<file path="src/rtl/section_value_streamer.sv">
// Steps the calculator's section index from 0 to NUM_SECT-1, shadows each section's
// lane bus, and streams the lanes one word per accepted valid/ready beat.
module section_value_streamer #(
  parameter int NUM_SECT = 16,
  parameter int LANES    = 30,
  parameter int WIDTH    = 18
) (
  input  logic                   clk,
  input  logic                   n_rst,
  input  logic                   start,
  input  logic [LANES*WIDTH-1:0] load_val,
  output logic [3:0]             sectnum,
  output logic [WIDTH-1:0]       out_data,
  output logic                   out_valid,
  input  logic                   out_ready,
  output logic [4:0]             out_lane,
  output logic [3:0]             out_sect,
  output logic                   out_last,
  output logic                   busy,
  output logic                   done
);

  typedef enum logic [1:0] {
    IDLE   = 2'd0,
    LOAD   = 2'd1,
    STREAM = 2'd2,
    DONE   = 2'd3
  } state_t;

  localparam logic [4:0] LAST_LANE = 5'(LANES - 1);
  localparam logic [3:0] LAST_SECT = 4'(NUM_SECT - 1);

  state_t                 state;
  logic [4:0]             lane;
  logic [LANES*WIDTH-1:0] shadow;
  logic [WIDTH-1:0]       lane_word [LANES];
  logic                   accept;

  assign accept = (state == STREAM) && out_ready;

  // NOTE: every register here uses non-blocking assignment so all state updates
  // see the pre-edge values; blocking assignments would create order-dependent races.
  always_ff @(posedge clk or negedge n_rst) begin
    if (!n_rst) begin
      state   <= IDLE;
      sectnum <= '0;
      lane    <= '0;
      // NOTE: the shadow is a plain register bank, not a RAM, so it is reset;
      // this is what makes out_data read 0 straight out of reset.
      shadow  <= '0;
    end else begin
      case (state)
        IDLE: begin
          if (start) begin
            sectnum <= '0;
            lane    <= '0;
            state   <= LOAD;
          end
        end
        LOAD: begin
          shadow <= load_val;
          state  <= STREAM;
        end
        STREAM: begin
          if (accept) begin
            if (lane != LAST_LANE) begin
              lane <= lane + 5'd1;
            end else if (sectnum != LAST_SECT) begin
              sectnum <= sectnum + 4'd1;
              lane    <= '0;
              state   <= LOAD;
            end else begin
              state <= DONE;
            end
          end
        end
        DONE:    state <= IDLE;
        default: state <= IDLE;
      endcase
    end
  end

  // Split the shadow into lanes so the output mux reads as a plain array index.
  always_comb begin
    for (int i = 0; i < LANES; i++) begin
      lane_word[i] = shadow[i*WIDTH +: WIDTH];
    end
  end

  // NOTE: out_data gets an explicit value on the out-of-range path so this
  // combinational mux can never infer a latch.
  always_comb begin
    out_data = '0;
    if (int'(lane) < LANES) begin
      out_data = lane_word[lane];
    end
  end

  // Everything below decodes registered state only; out_ready never reaches out_valid.
  assign out_valid = (state == STREAM);
  assign out_lane  = lane;
  assign out_sect  = sectnum;
  assign out_last  = (state == STREAM) && (lane == LAST_LANE) && (sectnum == LAST_SECT);
  assign busy      = (state != IDLE);
  assign done      = (state == DONE);

endmodule

</file>
<file path="config.mk">
export PLATFORM = asap7
export DESIGN_NAME = section_value_streamer
export DESIGN_NICKNAME = d
export VERILOG_FILES = /design/src/rtl/section_value_streamer.sv
export SDC_FILE = /design/constraint.sdc
export NUM_CORES = 1
export LEC_CHECK = 0
export CAP_MARGIN = 20
export CORE_MARGIN = 0.75
export CORE_UTILIZATION = 64
export CORNER = BC
export DETAILED_ROUTE_END_ITERATION = 7
export DONT_BUFFER_PORTS = 1
export PLACE_DENSITY_LB_ADDON = 0.2
export SETUP_SLACK_MARGIN = 30.0
export SYNTH_ARGS = -nofsm -noshare
export SYNTH_HDL_FRONTEND = slang
export SYNTH_SLANG_ARGS = --single-unit
</file>
<file path="constraint.sdc">
# times in ps, capacitances in fF
create_clock -name clk -period 280 [get_ports clk]
set_input_delay 56 -clock clk [delete_from_list [all_inputs] [get_ports clk]]
set_output_delay 56 -clock clk [all_outputs]
set_load 5 [all_outputs]
</file>
==> results of run 1 <==
flip-flops by register name, summed over array words and instances (netlist names):
signal	cells
shadow	540
out_lane	5
out_sect	4
state	2
cells by family after synthesis:
logic type,synth area share
buf+inv,0.0641
flops,0.507
simple gates,0.199
other cells,0.000106
compound gates,0.230
power groups by stage:
stage	sequential [uW]	clock (uW)	combinational (uW)
after floorplan	5820	0	6940
after global routing	6110	2270	9890
after CTS	5980	2170	8730
after detailed placement	6040	0	7730
final	6090	2220	9780
after global placement	6030	0	7640
final timing paths:
kind | start | to | depth (start not counted) | slack, ps
max in group asynchronous | n_rst | shadow[477] | 5 | -40
min in group asynchronous | n_rst | shadow[293] | 4 | 7
hold / removal | load_val[160] | shadow[160] | 3 | -2
setup / recovery | out_lane[0] | out_data[16] | 6 | -104
setup reg to reg | state[1] | shadow[424] | 9 | 23
hold reg to reg | shadow[250] | shadow[250] | 2 | 47
routing by layer:
layer / GRT usage / vias up
M7: 0 / -
M6: 0 / 4
M5: 0.0761 / 50
M4: 0.100 / 1052
M3: 0.410 / 6774
M2: 0.444 / 20400
M1: - / 12700
per-stage QoR:
step | worst slack, ps | power, uW | area, sq um | util
after CTS | -79.0 | 16900 | 504 | 0.793
after global routing | -95.6 | 18300 | 556 | 0.875
after detailed placement | -3.57 | 13800 | 437 | 0.687
after floorplan | 29.0 | 12800 | 437 | -
final | -104 | 18100 | 556 | 0.875
after global placement | -4.11 | 13700 | 437 | 0.687
worst max-delay path, stage by stage (launching register included):
cell	delay (ps)
DFFASRHQNx1	50
BUFx4f	22
BUFx10	23
NAND2x1	16
OA211x2	34
OA21x2	22
OR4x2	41
final cells by class:
cell class	count	area share
Clock buffer	41	0.0193
Clock inverter	11	0.00223
Inverter	156	0.0127
Multi-Input combinational cell	1898	0.320
Sequential cell	551	0.375
Tap cell	233	0.0122
Tie cell	551	0.0433
Timing Repair Buffer	1480	0.215
placed cells by master, fill, tap and decap left out, drive strengths merged, types with 22 or more instances in the layout:
| cell | count |
|---|---|
| NOR2 | 366 |
| TIEHI | 551 |
| AND2 | 144 |
| OAI21 | 26 |
| OA21 | 79 |
| AOI22 | 53 |
| AO21 | 636 |
| DFFASRHQN | 551 |
| OR3 | 35 |
| OR4 | 22 |
| INV | 166 |
| NAND2 | 188 |
| AND3 | 175 |
| OA211 | 166 |
| BUF | 1521 |
timing repair:
action / in CTS / in global routing
setup buffers: 9 / 16
gates resized for setup: 45 / 33
hold buffers: 711 / 628
pin swaps: 12 / 40
cloned: 4 / 13
endpoints found under the hold margin: 605 / 401
setup endpoints to repair: 24 / 714
==> results, run 1 <==
- The global-route wire length before repair is 18600 um.
- The ratio of total power to cell area is 32500 nW/um^2.
- The max-slew violation count is 84.
- The multi-input gate area in the final layout is 178 sq um.
- By startpoint and endpoint, the worst setup path is classified as flip-flop to output pin.
- For this run, the number of Yosys warnings is 1.
- The via count of the first global-routing pass is 30700.
- In the final layout, flip-flops and latches occupy 209 sq um.
- Setup repair after global routing could not meet its margin everywhere.
- The async set-or-reset flop fraction in the synthesized netlist is 1.00.
- In the synthesized netlist, the number of instances is 2848.
- The kind of launch point of the worst setup path is a flip-flop.
- The total vias in the final route is 41000.
- The routed length per instance is 3.26 um.
- The share of total power dissipated in combinational logic is 0.540.
- The max-capacitance violation count is 0.
- Synthesis instantiated 28 different standard cells from the library.
- The top fanout value on the critical path is 45.
- The share of total power in the clock network is 0.123.
- Of the total power, the share spent switching nets is 0.397.
- The fraction of synthesized cell area taken by the top area cell type is 0.507.
- The peak clock frequency supported by timing is 2610 MHz.
- The master cell of the clock root buffer is BUFx8.
- The number of hold-slack violations in the final timing report is 7.
- The min-delay analysis places its worst path in the category primary input to flip-flop.
- Signal routing reaches up to M7.
- The max-slew headroom at the worst pin is -0.420.
- The number of H-tree levels is 1.
- The switching power summed over all nets is 7180 uW.
- The TritonCTS buffer count is 28.
- The post-route M2 wirelength is 3590 um.
- The later pin in the worst-skew pair is clocked with a latency of 80 ps.
- The internal power of the cells is 10900 uW.
- In the detailed route, the total length drawn on M4 is 3470 um.
- The estimated wirelength of the detail-placed design is 8810 um.
- The checks that failed: hold timing, slew limit, setup timing.
- The leftover overflow at the end of global routing is 0.
- After routing, the total negative slack on setup checks comes to -4402 ps.
- In the routed layout, each cell is associated on average with a via count of 8.33.
- After synthesis, the most frequently instantiated cells are AO21x1, DFFASRHQNx1, NOR2x1.
- In the detailed route, the total length drawn on M3 is 7800 um.
- The final layout contains 5210 nets.
- The total detailed-routing wirelength is 16000 um.
- The count of state elements after synthesis is 551.
- The core region is 636 sq um.
- The overall track demand over capacity in global routing is 0.207.
- On the final layout, the worst clock skew is 10.5 ps.
- The worst-case clock buffer depth is 3.
- The fraction of power consumed by sequential logic is 0.337.
- The leakage power is 0.287 uW.
- Entering global routing, the biggest net connects 238 pins.
- In the routed design, unresolved DRC markers number 0.
- 0 antenna diodes ended up in the layout.
- The run finished, with violations left.
- The final weighted congestion of routability-driven global placement is 0.643.
- By area the synthesized netlist is led by DFFASRHQNx1, AO21x1, NOR2x1.
- The detailed router finished its first iteration with 1835 violations.
- The required time at the endpoint of the critical path is 224 ps.
- Including well taps, the total number of placed cells is 3486.
- Setup violations remaining at the end of the flow were counted as 188.
- The count of buffers added on input and output ports is 0.
- Counting every sink on the clock net gives 551.
- The clock-pin slew of the registers on the worst-case setup and hold paths is 22 ps.
- The predominant post-synthesis flop cell is DFFASRHQNx1.
- Relative to the synthesized area, the layout overhead comes to 35.1%.
- After floorplanning, the core was divided into 93 placement rows.
- Before antenna repair, the detailed router went through 5 iterations.
- The sequential area share after synthesis is 0.507.
- The final period demand of the worst path is 384 ps.
- The synthesized area per cell is 0.145 sq um.
- The TritonCTS clock tree is built.
- The die extent in y is 26.9 um.
- The final-layout worst hold slack is -1.85 ps.
- The starting density of the core is 0.648.
- The chip width is 26.9 um.
- The die area is 722 sq um.
- The worst setup path is captured at an output pin.
- 579 I/O pins were placed.
- The total of fill cells in the finished design is 1847.
- AO21x1 is the most common cell in the netlist.
- The worst IR drop on VDD is 12400 uV.
- At the worst endpoint, the arrival time is 328 ps.
- The final clock period utilization by the worst path is 1.37.
- After the flow finishes, the layout carries non-filler instances totaling 4921.
- Once detail routing completed, the nets flagged for antenna violations numbered 0.
- The minimum setup slack in the final design is -104 ps.
- The post-synthesis cell type with the largest combined area is DFFASRHQNx1.
- Of the cells placed in the final design, the portion with a size suffix greater than 1 is 0.418.
- After synthesis the cells add up to 412 sq um.
- For the pin with the worst max-slew slack, the measured transition is 454 ps.
No activity file was read; power rests on OpenSTA's default activity.
==> inputs of run 2 (changes only) <==
--- a/config.mk
+++ b/config.mk
@@ -7,8 +7,9 @@
 export LEC_CHECK = 0
 export CAP_MARGIN = 20
 export CORE_MARGIN = 0.75
-export CORE_UTILIZATION = 64
+export CORE_UTILIZATION = 65
 export CORNER = BC
+export CTS_BUF_LIST = BUFx8_ASAP7_75t_R
 export DETAILED_ROUTE_END_ITERATION = 7
 export DONT_BUFFER_PORTS = 1
 export PLACE_DENSITY_LB_ADDON = 0.2
==> run 2 against run 1 <==
The flow finishes with violations (setup timing). Cell count fell by 6.8%. Sequential power down 0.7%. Fmax increased by 5.7%. Critical path depth grew 3. Non-clock buffer count fell by 386. Register-to-register slack about the same. Combinational power up 4%. Core utilization is 3.7 points lower. Die area fell by 1.5%. Clock-buffer cell count rose by 30. Sequential cell count unchanged. Largest cell class unchanged. Highest routed layer unchanged.
==> results, run 2 (synthesis results as in run 1) <==
- From synthesis to final layout, the design area changed by 28.5%.
- The top fanout value on the critical path is 8 (-82%).
- The peak clock frequency supported by timing is 2760 MHz (+5.7%).
- The TritonCTS buffer count is 61 (+120%).
- The number of buffers inserted by port buffering was 0 (unchanged).
- The final clock period utilization by the worst path is 1.30 (-0.0744).
- The number of DRC violations after detailed-routing iteration 0 is 1466 (-20%).
- The M2 global-route usage came to 0.467 (+0.0232).
- The register ranked first by flip-flop count is shadow.
- The global-route track usage on M4 is 0.102 (+0.00216).
- The routed length per instance came to 3.16 um (-3.0%).
- The global-route wire length before repair is 19100 um (+2.4%).
- The max-slew violation count is 0 (-100%).
- The worst IR drop on VDD is 10200 uV (-18%).
- The endpoint type of the worst setup path is an output pin.
- The master cell of the clock root buffer is BUFx8.
- The leftover overflow at the end of global routing is 0 (unchanged).
- The die extent in y came to 26.7 um (-0.73%).
- The worst-case clock buffer depth is 3 (unchanged).
- The die area is 712 sq um (-1.5%).
- The layout cell share with drive strength beyond 1 is 0.367 (-0.0514).
- Setup repair after global routing could not meet its margin everywhere.
- The TritonCTS clock tree is built.
- The critical path is of the flip-flop to output pin type.
- The number of hold-slack violations in the final timing report was 0 (-7).
- The worst setup path is launched from a flip-flop.
- The max-slew headroom at the worst pin is 0.486 (+0.905).
- The remaining design rule violation count is 0 (unchanged).
- The share of the core filled with cells is 0.838 (-0.0372).
- The number of detailed-route iterations in the first pass was 7 (+2).
- The number of ports placed on the die boundary is 579 (unchanged).
- The final weighted congestion of routability-driven global placement came to 0.632 (-1.8%).
- The top cell types in the final layout, fill and taps aside, are BUFx2, AO21x1, DFFASRHQNx1, TIEHIx1, NOR2x1.
- The total vias in the final route came to 37400 (-8.7%).
- The clock insertion delay at the later pin of the skew report is 71 ps (-9 ps).
- The flow ran to the end, but the final reports show violations.
- The count of non-filler cells in the finished layout is 4586 (-6.8%).
- The ratio of total power to cell area is 35000 nW/um^2 (+7.5%).
- The placed standard-cell area was 438 sq um (+0.22%).
- The clock-pin slew of the registers on the worst-case setup and hold paths is 12 ps (-10 ps).
- The chip width is 26.7 um (-0.73%).
- The global-route M3 utilization is 0.436 (+0.0252).
- The leakage power was 0.268 uW (-6.6%).
- The final-layout worst hold slack is 4.08 ps (+5.93 ps).
- The setup-violating endpoint count in the final report is 19 (-90%).
- The library cell used most frequently in the layout, excluding fill and tap cells, is BUFx2.
- The number of vias per cell came to 8.16 (-2.0%).
- The layer flagged by global routing as most heavily used is M2.
- The required time at the endpoint of the critical path is 224 ps (about the same).
- The overall track demand over capacity in global routing is 0.220 (+0.0127).
- The number of flip-flops in the largest register came to 540 (unchanged).
- The minimum setup slack in the final design is -82.9 ps (+20.8 ps).
- The via count of the first global-routing pass is 31000 (+1.2%).
- The CTS sink count is 551 (unchanged).
- The checks that failed: setup timing.
- The number of H-tree levels was 2 (+1).
- The number of antenna-violating nets in the routed design is 0 (unchanged).
- The arrival time of the worst setup path was 307 ps (-21 ps).
- The slew at the pin closest to its max-slew limit was 165 ps (-290 ps).
- The total detailed-routing wirelength is 14500 um (-9.6%).
- The placed cell count is 3495 (+0.26%).
- The floorplan row count is 93 (unchanged).
- The starting density of the core is 0.652 (+0.00417).
- The area of all placed cells without fillers is 529 sq um (-4.9%).
- The final sum of negative setup slack is -1433 ps (+2970 ps).
- The core outline area came to 632 sq um (-0.64%).
- The maximum number of pins on one net before global-route repair came to 126 (-47%).
- The final period demand of the worst path is 363 ps (-20.8 ps).
- The total inserted antenna cells was 0 (unchanged).
- The estimated wirelength of the detail-placed design came to 8900 um (+0.97%).
- The path class of the tightest hold or removal check is primary input to flip-flop.
- The final net count came to 4855 (-6.8%).
- The post-route clock skew is 4.96 ps (-5.50 ps).
- The max-capacitance violation count is 0 (unchanged).
run 2: changes by cell type in the layout (fill, tap and decap cells not counted), sizes merged:
cell	change
INV	+25
CKINVDC	-1
BUF	-356
AND2	-3
run 2: metal layers:
metal | share of wire | routed length [um]
M7 | 0.00034 | 5
M6 | 0.0023 | 34
M5 | 0.069 | 996
M4 | 0.20 | 2870
M3 | 0.49 | 7070
M2 | 0.24 | 3510
run 2: layout make-up:
class | count | area (sq um)
Sequential cell | 551 | 209
Clock buffer | 71 | 12.4
Tap cell | 233 | 6.79
Inverter | 156 | 7.01
Timing Repair inverter | 1 | 0.0875
Multi-Input combinational cell | 1895 | 178
Timing Repair Buffer | 1094 | 90.5
Clock inverter | 34 | 1.65
Tie cell | 551 | 24.1
Fill cell | 2226 | 102
run 2: path summary, 6_finish.rpt:
path / startpoint / end / slack (ps) / depth (start not counted)
setup / recovery: out_lane[0] / out_data[3] / -83 / 9
hold / removal: start / state[1] / 4 / 2
setup reg to reg: out_lane[0] / out_lane[2] / 24 / 10
hold reg to reg: shadow[247] / shadow[247] / 48 / 2
max in group asynchronous: n_rst / shadow[200] / 128 / 4
min in group asynchronous: n_rst / shadow[428] / 12 / 3
run 2: through the flow:
stage | power [uW] | setup slack [ps]
2_1_floorplan | 12800 | 29.0
3_3_place_gp | 13700 | -5.59
3_5_place_dp | 13800 | -4.70
4_1_cts | 17500 | -77.3
5_1_grt | 18800 | -87.0
6_report | 18500 | -82.9
run 2: where the power goes:
group          total (uW)  internal [uW]  switching (uW)
clock network        2280           1170            1110
logic               10200           5280            4890
registers            6050           4940            1120
total               18500          11400            7120
run 2: worst max-delay path, stage by stage, from the launching register on:
cell	delay, ps
DFFASRHQNx1	46
BUFx6f	18
BUFx12f	14
BUFx12f	17
BUFx6f	15
AND2x2	16
AO21x1	15
AOI22x1	9
OA211x2	31
OR4x2	43
run 2: what timing repair did:
| action | 4_1_cts | 5_1_grt |
|---|---|---|
| pin swaps | 24 | 38 |
| setup endpoints to repair | 23 | 82 |
| setup buffers | 13 | 11 |
| hold buffers | 725 | 218 |
| hold endpoints to repair | 588 | 181 |
| resized for setup | 41 | 25 |
| gates cloned | 8 | 11 |
